File: src/rtl/writeback_arbiter.sv
// rtl/writeback_arbiter.sv - three-source writeback arbiter feeding the register file write port
// Per-source FIFOs with starvation-aware fixed priority (mem > fpu > alu) and a registered write stage.
module writeback_arbiter #(
   parameter int DEPTH        = 2,
   parameter int STARVE_LIMIT = 4
) (
   input  logic        clk,
   input  logic        rstn,
   input  logic        alu_valid,
   input  logic [4:0]  alu_rd,
   input  logic [1:0]  alu_kind,
   input  logic [31:0] alu_data,
   output logic        alu_ready,
   input  logic        mem_valid,
   input  logic [4:0]  mem_rd,
   input  logic [1:0]  mem_kind,
   input  logic [31:0] mem_data,
   output logic        mem_ready,
   input  logic        fpu_valid,
   input  logic [4:0]  fpu_rd,
   input  logic [1:0]  fpu_kind,
   input  logic [31:0] fpu_data,
   output logic        fpu_ready,
   output logic [4:0]  rd_wb,
   output logic [31:0] write_data_register_wb,
   output logic [1:0]  regwrite_wb,
   output logic        busy
);

   localparam int AW = $clog2(DEPTH);
   localparam int CW = $clog2(STARVE_LIMIT + 1);
   localparam int EW = 39;
   localparam logic [CW-1:0] LIMIT = CW'(STARVE_LIMIT);

   // Source index 0 = mem, 1 = fpu, 2 = alu, which is also the default priority order.
   logic [2:0]    in_valid;
   logic [1:0]    in_kind [3];
   logic [4:0]    in_rd   [3];
   logic [31:0]   in_data [3];

   logic [AW:0]   wr_q [3];
   logic [AW:0]   rd_q [3];
   logic [EW-1:0] buf_q [3][DEPTH];
   logic [CW-1:0] cnt_q [3];
   logic [CW-1:0] cnt_d [3];

   logic [2:0]    full;
   logic [2:0]    empty;
   logic [2:0]    push;
   logic [2:0]    starved;
   logic [2:0]    grant;
   logic [EW-1:0] head;
   logic          suppress;

   logic [1:0]    wb_kind_q, wb_kind_d;
   logic [4:0]    wb_rd_q, wb_rd_d;
   logic [31:0]   wb_data_q, wb_data_d;

   assign in_valid   = {alu_valid, fpu_valid, mem_valid};
   assign in_kind[0] = mem_kind;
   assign in_kind[1] = fpu_kind;
   assign in_kind[2] = alu_kind;
   assign in_rd[0]   = mem_rd;
   assign in_rd[1]   = fpu_rd;
   assign in_rd[2]   = alu_rd;
   assign in_data[0] = mem_data;
   assign in_data[1] = fpu_data;
   assign in_data[2] = alu_data;

   always_comb begin
      full    = '0;
      empty   = '0;
      push    = '0;
      starved = '0;
      for (int i = 0; i < 3; i++) begin
         full[i]    = (wr_q[i][AW] != rd_q[i][AW]) && (wr_q[i][AW-1:0] == rd_q[i][AW-1:0]);
         empty[i]   = (wr_q[i] == rd_q[i]);
         // Non-writing kinds are handshaken but never stored.
         push[i]    = in_valid[i] && !full[i] && (in_kind[i] == 2'b01 || in_kind[i] == 2'b10);
         starved[i] = !empty[i] && (cnt_q[i] == LIMIT);
      end
   end

   assign mem_ready = !full[0];
   assign fpu_ready = !full[1];
   assign alu_ready = !full[2];

   always_comb begin
      grant = '0;
      if      (starved[0]) grant = 3'b001;
      else if (starved[1]) grant = 3'b010;
      else if (starved[2]) grant = 3'b100;
      else if (!empty[0])  grant = 3'b001;
      else if (!empty[1])  grant = 3'b010;
      else if (!empty[2])  grant = 3'b100;
   end

   always_comb begin
      for (int i = 0; i < 3; i++) begin
         cnt_d[i] = cnt_q[i];
         if (empty[i] || grant[i])
            cnt_d[i] = '0;
         else if (cnt_q[i] != LIMIT)
            cnt_d[i] = cnt_q[i] + CW'(1);
      end
   end

   always_comb begin
      head = '0;
      for (int i = 0; i < 3; i++)
         if (grant[i]) head = buf_q[i][rd_q[i][AW-1:0]];
   end

   assign suppress = (head[38:37] == 2'b01 && head[36:32] == 5'd0) ||
                     (head[38:37] == 2'b10 && head[36:32] == 5'd30);

   always_comb begin
      wb_kind_d = 2'b00;
      wb_rd_d   = 5'd0;
      wb_data_d = 32'd0;
      if (|grant && !suppress) begin
         wb_kind_d = head[38:37];
         wb_rd_d   = head[36:32];
         wb_data_d = head[31:0];
      end
   end

   always_ff @(posedge clk or negedge rstn) begin
      if (!rstn) begin
         for (int i = 0; i < 3; i++) begin
            wr_q[i]  <= '0;
            rd_q[i]  <= '0;
            cnt_q[i] <= '0;
         end
         wb_kind_q <= 2'b00;
         wb_rd_q   <= 5'd0;
         wb_data_q <= 32'd0;
      end else begin
         for (int i = 0; i < 3; i++) begin
            if (push[i])  wr_q[i] <= wr_q[i] + (AW+1)'(1);
            if (grant[i]) rd_q[i] <= rd_q[i] + (AW+1)'(1);
            cnt_q[i] <= cnt_d[i];
         end
         wb_kind_q <= wb_kind_d;
         wb_rd_q   <= wb_rd_d;
         wb_data_q <= wb_data_d;
      end
   end

   always_ff @(posedge clk) begin
      for (int i = 0; i < 3; i++)
         if (push[i]) buf_q[i][wr_q[i][AW-1:0]] <= {in_kind[i], in_rd[i], in_data[i]};
   end

   assign regwrite_wb            = wb_kind_q;
   assign rd_wb                  = wb_rd_q;
   assign write_data_register_wb = wb_data_q;
   assign busy                   = !(&empty) || (wb_kind_q != 2'b00);

endmodule

File: config.mk
export PLATFORM = asap7
export DESIGN_NAME = writeback_arbiter
export DESIGN_NICKNAME = d
export VERILOG_FILES = /design/src/rtl/writeback_arbiter.sv
export SDC_FILE = /design/constraint.sdc
export NUM_CORES = 1
export LEC_CHECK = 0
export CAP_MARGIN = 20
export CELL_PAD_IN_SITES_DETAIL_PLACEMENT = 0
export CELL_PAD_IN_SITES_GLOBAL_PLACEMENT = 1
export CORE_MARGIN = 1
export CORE_UTILIZATION = 45
export CORNER = BC
export CTS_BUF_LIST = BUFx4_ASAP7_75t_R
export DETAILED_ROUTE_END_ITERATION = 10
export DONT_BUFFER_PORTS = 1
export PLACE_DENSITY = 0.72
export SKIP_CTS_REPAIR_TIMING = 1
export SYNTH_ARGS = -nofsm -noshare
export SYNTH_HDL_FRONTEND = slang
export SYNTH_SLANG_ARGS = --single-unit
File: constraint.sdc
# times in ps, capacitances in fF
create_clock -name clk -period 340 [get_ports clk]
set_input_delay 0 -clock clk [delete_from_list [all_inputs] [get_ports clk]]
set_output_delay 0 -clock clk [all_outputs]
set_load 1 [all_outputs]
==> flow_summary.html <==
<table>
<tr><th>Metric</th><th>Value</th></tr>
<tr><th colspan="2">Detailed routing</th></tr>
<tr><td>DRC marker count from the first detailed-route iteration</td><td>330</td></tr>
<tr><td>Via count of the routed design</td><td>12900</td></tr>
<tr><td>Final ANT Viol Nets</td><td>0</td></tr>
<tr><td>Router iterations before antenna repair</td><td>3</td></tr>
<tr><td>Wire length per cell</td><td>roughly 2.1 um</td></tr>
<tr><td>DR DRC count</td><td>0</td></tr>
<tr><td>Routed vias/inst</td><td>6.61</td></tr>
<tr><td>DR WL M4</td><td>around 330 um</td></tr>
<tr><td>Final WL</td><td>4090 um</td></tr>
<tr><td>Wire length the detailed router placed on M2</td><td>1460 um</td></tr>
<tr><td>M3 layer wire length in the routed design</td><td>2080 um</td></tr>
<tr><th colspan="2">Place</th></tr>
<tr><td>Quantity of I/O buffers inserted on ports</td><td>0</td></tr>
<tr><td>DPL Wire Length</td><td>2730 um</td></tr>
<tr><td>Final estimated routing congestion in global placement</td><td>0.564</td></tr>
<tr><th colspan="2">GRT</th></tr>
<tr><td>Maximum number of pins on one net before global-route repair</td><td>81</td></tr>
<tr><td>Wire length of the first global-routing pass</td><td>5800 um</td></tr>
<tr><td>Sum of overflow across all layers after global routing</td><td>0</td></tr>
<tr><td>Vias in the first global route</td><td>10600</td></tr>
<tr><td>All-layer global routing usage</td><td>9.25%</td></tr>
<tr><th colspan="2">Setup path</th></tr>
<tr><td>Peak per-stage delay on the critical path</td><td>54 ps</td></tr>
<tr><td>Critical path startpoint category</td><td>flip-flop</td></tr>
<tr><td>CP required</td><td>between 400 and 500 ps</td></tr>
<tr><td>Type of the setup path with the least slack</td><td>reg2reg</td></tr>
<tr><td>Worst reg2reg path endpoint</td><td>write_data_register_wb[13]</td></tr>
<tr><td>Critical path fanouts, max</td><td>39</td></tr>
<tr><td>Arrival time at the worst endpoint</td><td>383 ps</td></tr>
<tr><td>Crit-path most repeated cell</td><td>BUFx6f_ASAP7_75t_R</td></tr>
<tr><td>Kind of end point of the critical path</td><td>flip-flop</td></tr>
<tr><td>Launch instance of the worst register-to-register path</td><td>wr_q[0]</td></tr>
<tr><td>Register-to-Register Path Depth</td><td>9</td></tr>
<tr><td>Setup slack on the worst flop-to-flop path</td><td>between 20 and 30 ps</td></tr>
<tr><td>Cell type group with the largest total delay on the critical path</td><td>compound AO/OA/AOI/OAI gates</td></tr>
<tr><td>List of cells traversed by the critical path</td><td>XNOR2x1 &gt; NAND2x2 &gt; AOI221x1 &gt; BUFx6f &gt; OA211x2 &gt; OR3x2 &gt; AO31x2 &gt; BUFx6f &gt; OA21x2</td></tr>
<tr><td>Buf/Inv on CP</td><td>2</td></tr>
<tr><td>Standard cell with the maximum stage delay on the critical path</td><td>DFFASRHQNx1_ASAP7_75t_R</td></tr>
<tr><th colspan="2">Power and ir drop</th></tr>
<tr><td>Post-route total power</td><td>between 8 and 9 mW</td></tr>
<tr><td>Internal power</td><td>5.35 mW</td></tr>
<tr><td>Share of total power in combinational logic</td><td>49.8%</td></tr>
<tr><td>Pwr Density</td><td>36800 mW/mm^2</td></tr>
<tr><td>Peak ir drop on the vdd network</td><td>0.00981 V</td></tr>
<tr><td>Switch share</td><td>34.7%</td></tr>
<tr><td>Net Switching</td><td>2.84 mW</td></tr>
<tr><td>Clock power frac</td><td>12.7%</td></tr>
<tr><td>Leak Pwr</td><td>124 nW</td></tr>
<tr><td>Sequential fraction of design power</td><td>37.5%</td></tr>
<tr><th colspan="2">Layout</th></tr>
<tr><td>Final-layout fill cell count</td><td>around 2300</td></tr>
<tr><td>Seq. cell area</td><td>91.0 um^2</td></tr>
<tr><td>Most frequent cells in the layout</td><td>BUFx2_ASAP7_75t_R, AO21x1_ASAP7_75t_R, NOR2x1_ASAP7_75t_R, DFFHQNx1_ASAP7_75t_R, INVx1_ASAP7_75t_R</td></tr>
<tr><td>Leading cell type in the layout, fill and taps excluded</td><td>BUFx2_ASAP7_75t_R</td></tr>
<tr><td># nets final</td><td>approximately 1900</td></tr>
<tr><td>Ratio of cells with drive above 1 in the final layout</td><td>32.3%</td></tr>
<tr><td>Ant. Diodes</td><td>0</td></tr>
<tr><td>Area growth from synthesis to final layout</td><td>18.8%</td></tr>
<tr><td>Multi-input gate area</td><td>~83 um^2</td></tr>
<tr><th colspan="2">Synthesis</th></tr>
<tr><td>Average size of a mapped cell</td><td>0.134 um^2</td></tr>
<tr><td>Gate Count Post-Synth</td><td>between 1000 and 1500</td></tr>
<tr><td>Number of library cell types mapped by synthesis</td><td>38</td></tr>
<tr><td>Number of synthesis warnings</td><td>2</td></tr>
<tr><td>Summed instance area of the synthesized netlist</td><td>187 um^2</td></tr>
<tr><td>Share of flip-flops with an asynchronous set or reset</td><td>slightly above 20%</td></tr>
<tr><td>Share of synthesized area occupied by flip-flops and latches</td><td>between 40% and 50%</td></tr>
<tr><td>Top flip-flop cell by instance count after synthesis</td><td>DFFHQNx1_ASAP7_75t_R</td></tr>
<tr><td>Flop and latch count out of synthesis</td><td>294</td></tr>
<tr><th colspan="2">Timing</th></tr>
<tr><td>Period utilization</td><td>92.5%</td></tr>
<tr><td>Final setup violating endpoints</td><td>0</td></tr>
<tr><td>Final count of pins violating max slew</td><td>0</td></tr>
<tr><td>Actual slew at the worst max-slew pin</td><td>225 ps</td></tr>
<tr><td>Peak Freq</td><td>3180 MHz</td></tr>
<tr><td>Fin Hold WS</td><td>-72.9 ps</td></tr>
<tr><td>Final sum of negative setup slack</td><td>0 ps</td></tr>
<tr><td>Setup skew after layout</td><td>4.94 ps</td></tr>
<tr><td>Unrepaired setup endpoints after global routing</td><td>false</td></tr>
<tr><td>Final hold violation count</td><td>239</td></tr>
<tr><td>Clock period minus worst slack</td><td>315 ps</td></tr>
<tr><td>Worst rel slew slack</td><td>29.6%</td></tr>
<tr><th colspan="2">Clock tree</th></tr>
<tr><td>Sinks on the clock net</td><td>294</td></tr>
<tr><td>Number of clock buffers inserted by TritonCTS</td><td>51</td></tr>
<tr><td>Maximum level of the CTS H-tree</td><td>2</td></tr>
<tr><td>Maximum root-to-sink buffer count</td><td>3</td></tr>
<tr><td>Clock latency at the later pin of the worst-skew pair</td><td>74 ps</td></tr>
<tr><td>Clock-pin slew of the registers on the worst-case setup and hold paths</td><td>14 ps</td></tr>
<tr><td>CTS tree</td><td>built</td></tr>
<tr><td>Root Driver</td><td>BUFx4_ASAP7_75t_R</td></tr>
<tr><th colspan="2">Job</th></tr>
<tr><td>Max capacitance violation total</td><td>0</td></tr>
<tr><th colspan="2">Hold path</th></tr>
<tr><td>Type of the tightest min-delay check</td><td>in2reg</td></tr>
<tr><td>Cell depth of the worst min-delay path</td><td>1</td></tr>
<tr><td>Hold path endpoint</td><td>buf_q[0][29]</td></tr>
<tr><td>Launch point of the worst hold path</td><td>mem_data[29]</td></tr>
<tr><th colspan="2">Floorplanning</th></tr>
<tr><td>Core Box Area</td><td>a little over 400 um^2</td></tr>
<tr><td>Effective utilization at floorplan</td><td>45.5%</td></tr>
<tr><td>Chip height</td><td>22.4 um</td></tr>
<tr><td>I/O pin count</td><td>165</td></tr>
<tr><td>Horizontal die dimension</td><td>22.4 um</td></tr>
<tr><td>Floorplan die area</td><td>502 um^2</td></tr>
<tr><td>Core Rows</td><td>75</td></tr>
<tr><th colspan="2">Run status</th></tr>
<tr><td>Violated checks</td><td>negative hold slack</td></tr>
<tr><td>Run status</td><td>finished with violations</td></tr>
</table>
synthesized netlist by cell type (2+ instances only):
master                   instances  area (um^2)
INVx1_ASAP7_75t_R              136         5.95
AND3x1_ASAP7_75t_R               9        0.787
NOR2x1_ASAP7_75t_R             263         23.0
OAI21x1_ASAP7_75t_R             10         1.17
AO22x1_ASAP7_75t_R               2        0.262
DFFHQNx1_ASAP7_75t_R           234         68.2
OA211x2_ASAP7_75t_R             45         5.25
AOI22x1_ASAP7_75t_R              5        0.729
BUFx12f_ASAP7_75t_R              2        0.525
AO32x1_ASAP7_75t_R              32         3.73
AO21x1_ASAP7_75t_R             263         23.0
AND2x4_ASAP7_75t_R               2        0.292
XNOR2x1_ASAP7_75t_R              2        0.350
BUFx6f_ASAP7_75t_R               5        0.729
BUFx2_ASAP7_75t_R               84         6.12
XNOR2x2_ASAP7_75t_R             16         2.57
OA21x2_ASAP7_75t_R              41         4.18
OR2x2_ASAP7_75t_R                2        0.175
DFFASRHQNx1_ASAP7_75t_R         60         22.7
XOR2x2_ASAP7_75t_R               6        0.962
AND4x1_ASAP7_75t_R               3        0.306
OR3x1_ASAP7_75t_R                8        0.700
AND2x2_ASAP7_75t_R              20         1.75
AO211x2_ASAP7_75t_R              3        0.700
AO22x2_ASAP7_75t_R               2        0.292
NAND2x1_ASAP7_75t_R            128         11.2
power by group through the flow:
| stage | registers [mW] | logic, mW | clock network, mW |
|---|---|---|---|
| final | 3.08 | 4.08 | 1.04 |
| after CTS | 3.08 | 3.64 | 1.05 |
| after global routing | 3.12 | 4.27 | 1.10 |
| after global placement | 3.11 | 3.60 | 0 |
| after floorplan | 3.05 | 3.35 | 0 |
| after detailed placement | 3.11 | 3.63 | 0 |
worst reg2reg max path, stage by stage (launching register included):
cell	delay (ps)
DFFASRHQNx1_ASAP7_75t_R	54
XNOR2x1_ASAP7_75t_R	30
NAND2x2_ASAP7_75t_R	22
AOI221x1_ASAP7_75t_R	30
BUFx6f_ASAP7_75t_R	27
OA211x2_ASAP7_75t_R	45
OR3x2_ASAP7_75t_R	25
AO31x2_ASAP7_75t_R	17
BUFx6f_ASAP7_75t_R	19
OA21x2_ASAP7_75t_R	40
sequential cells by signal (all words and copies together) (netlist names):
signal,cells
cnt_q,9
write_data_register_wb,32
rd_wb,5
rd_q,6
wr_q,6
buf_q,234
regwrite_wb,2
stage by stage:
step                      instances  area (um^2)  worst slack (ps)  util, %  hold slack [ps]
after floorplan                1454          190              58.3        -            -16.9
after global placement         1539          190              40.4     46.1            -8.91
after detailed placement       1539          190              37.6     46.1            -8.97
after CTS                      1629          199              34.4     48.2            -95.8
after global routing           1957          223              16.9     54.0            -79.8
final                          1957          223              25.4     54.0            -72.9
final cells by class:
cell class,count,share of cell area [%]
inverter,136,2.68
sequential,294,40.9
clock buffer,81,3.71
tie,60,1.18
multi-input combinational,871,37.2
tap,150,1.96
timing repair buffer,356,12.2
clock inverter,9,0.203
worst max path at each step:
stage,startpoint,to,slack (ps),depth (start not counted)
floorplan,rd_q[0],write_data_register_wb[11],58,12
global placement,cnt_q[0],write_data_register_wb[11],40,9
detailed placement,cnt_q[1],write_data_register_wb[14],38,9
CTS,wr_q[0],write_data_register_wb[14],34,10
global route,wr_q[0],write_data_register_wb[18],17,10
finish,wr_q[0],write_data_register_wb[13],25,9
metal layers:
layer  up-vias  share of wire, %  global-route usage [%]
M7           -                 0                       0
M6           0                 0                       0
M5           0               5.4                    4.82
M4         181               7.9                    4.32
M3         582                51                    18.5
M2        6939                36                    17.9
M1        5242                 -                       -
kinds of logic (layout without fill, tap and decap cells):
kind of cell,count (synthesis),in the layout,share of synthesized area (%)
compound gates,408,408,21.5
buf+inv,229,582,7.22
other cells,1,60,0.0233
flops,294,294,48.5
xor+xnor,24,24,2.07
simple gates,439,439,20.6
(Power assumes the default switching activity.)
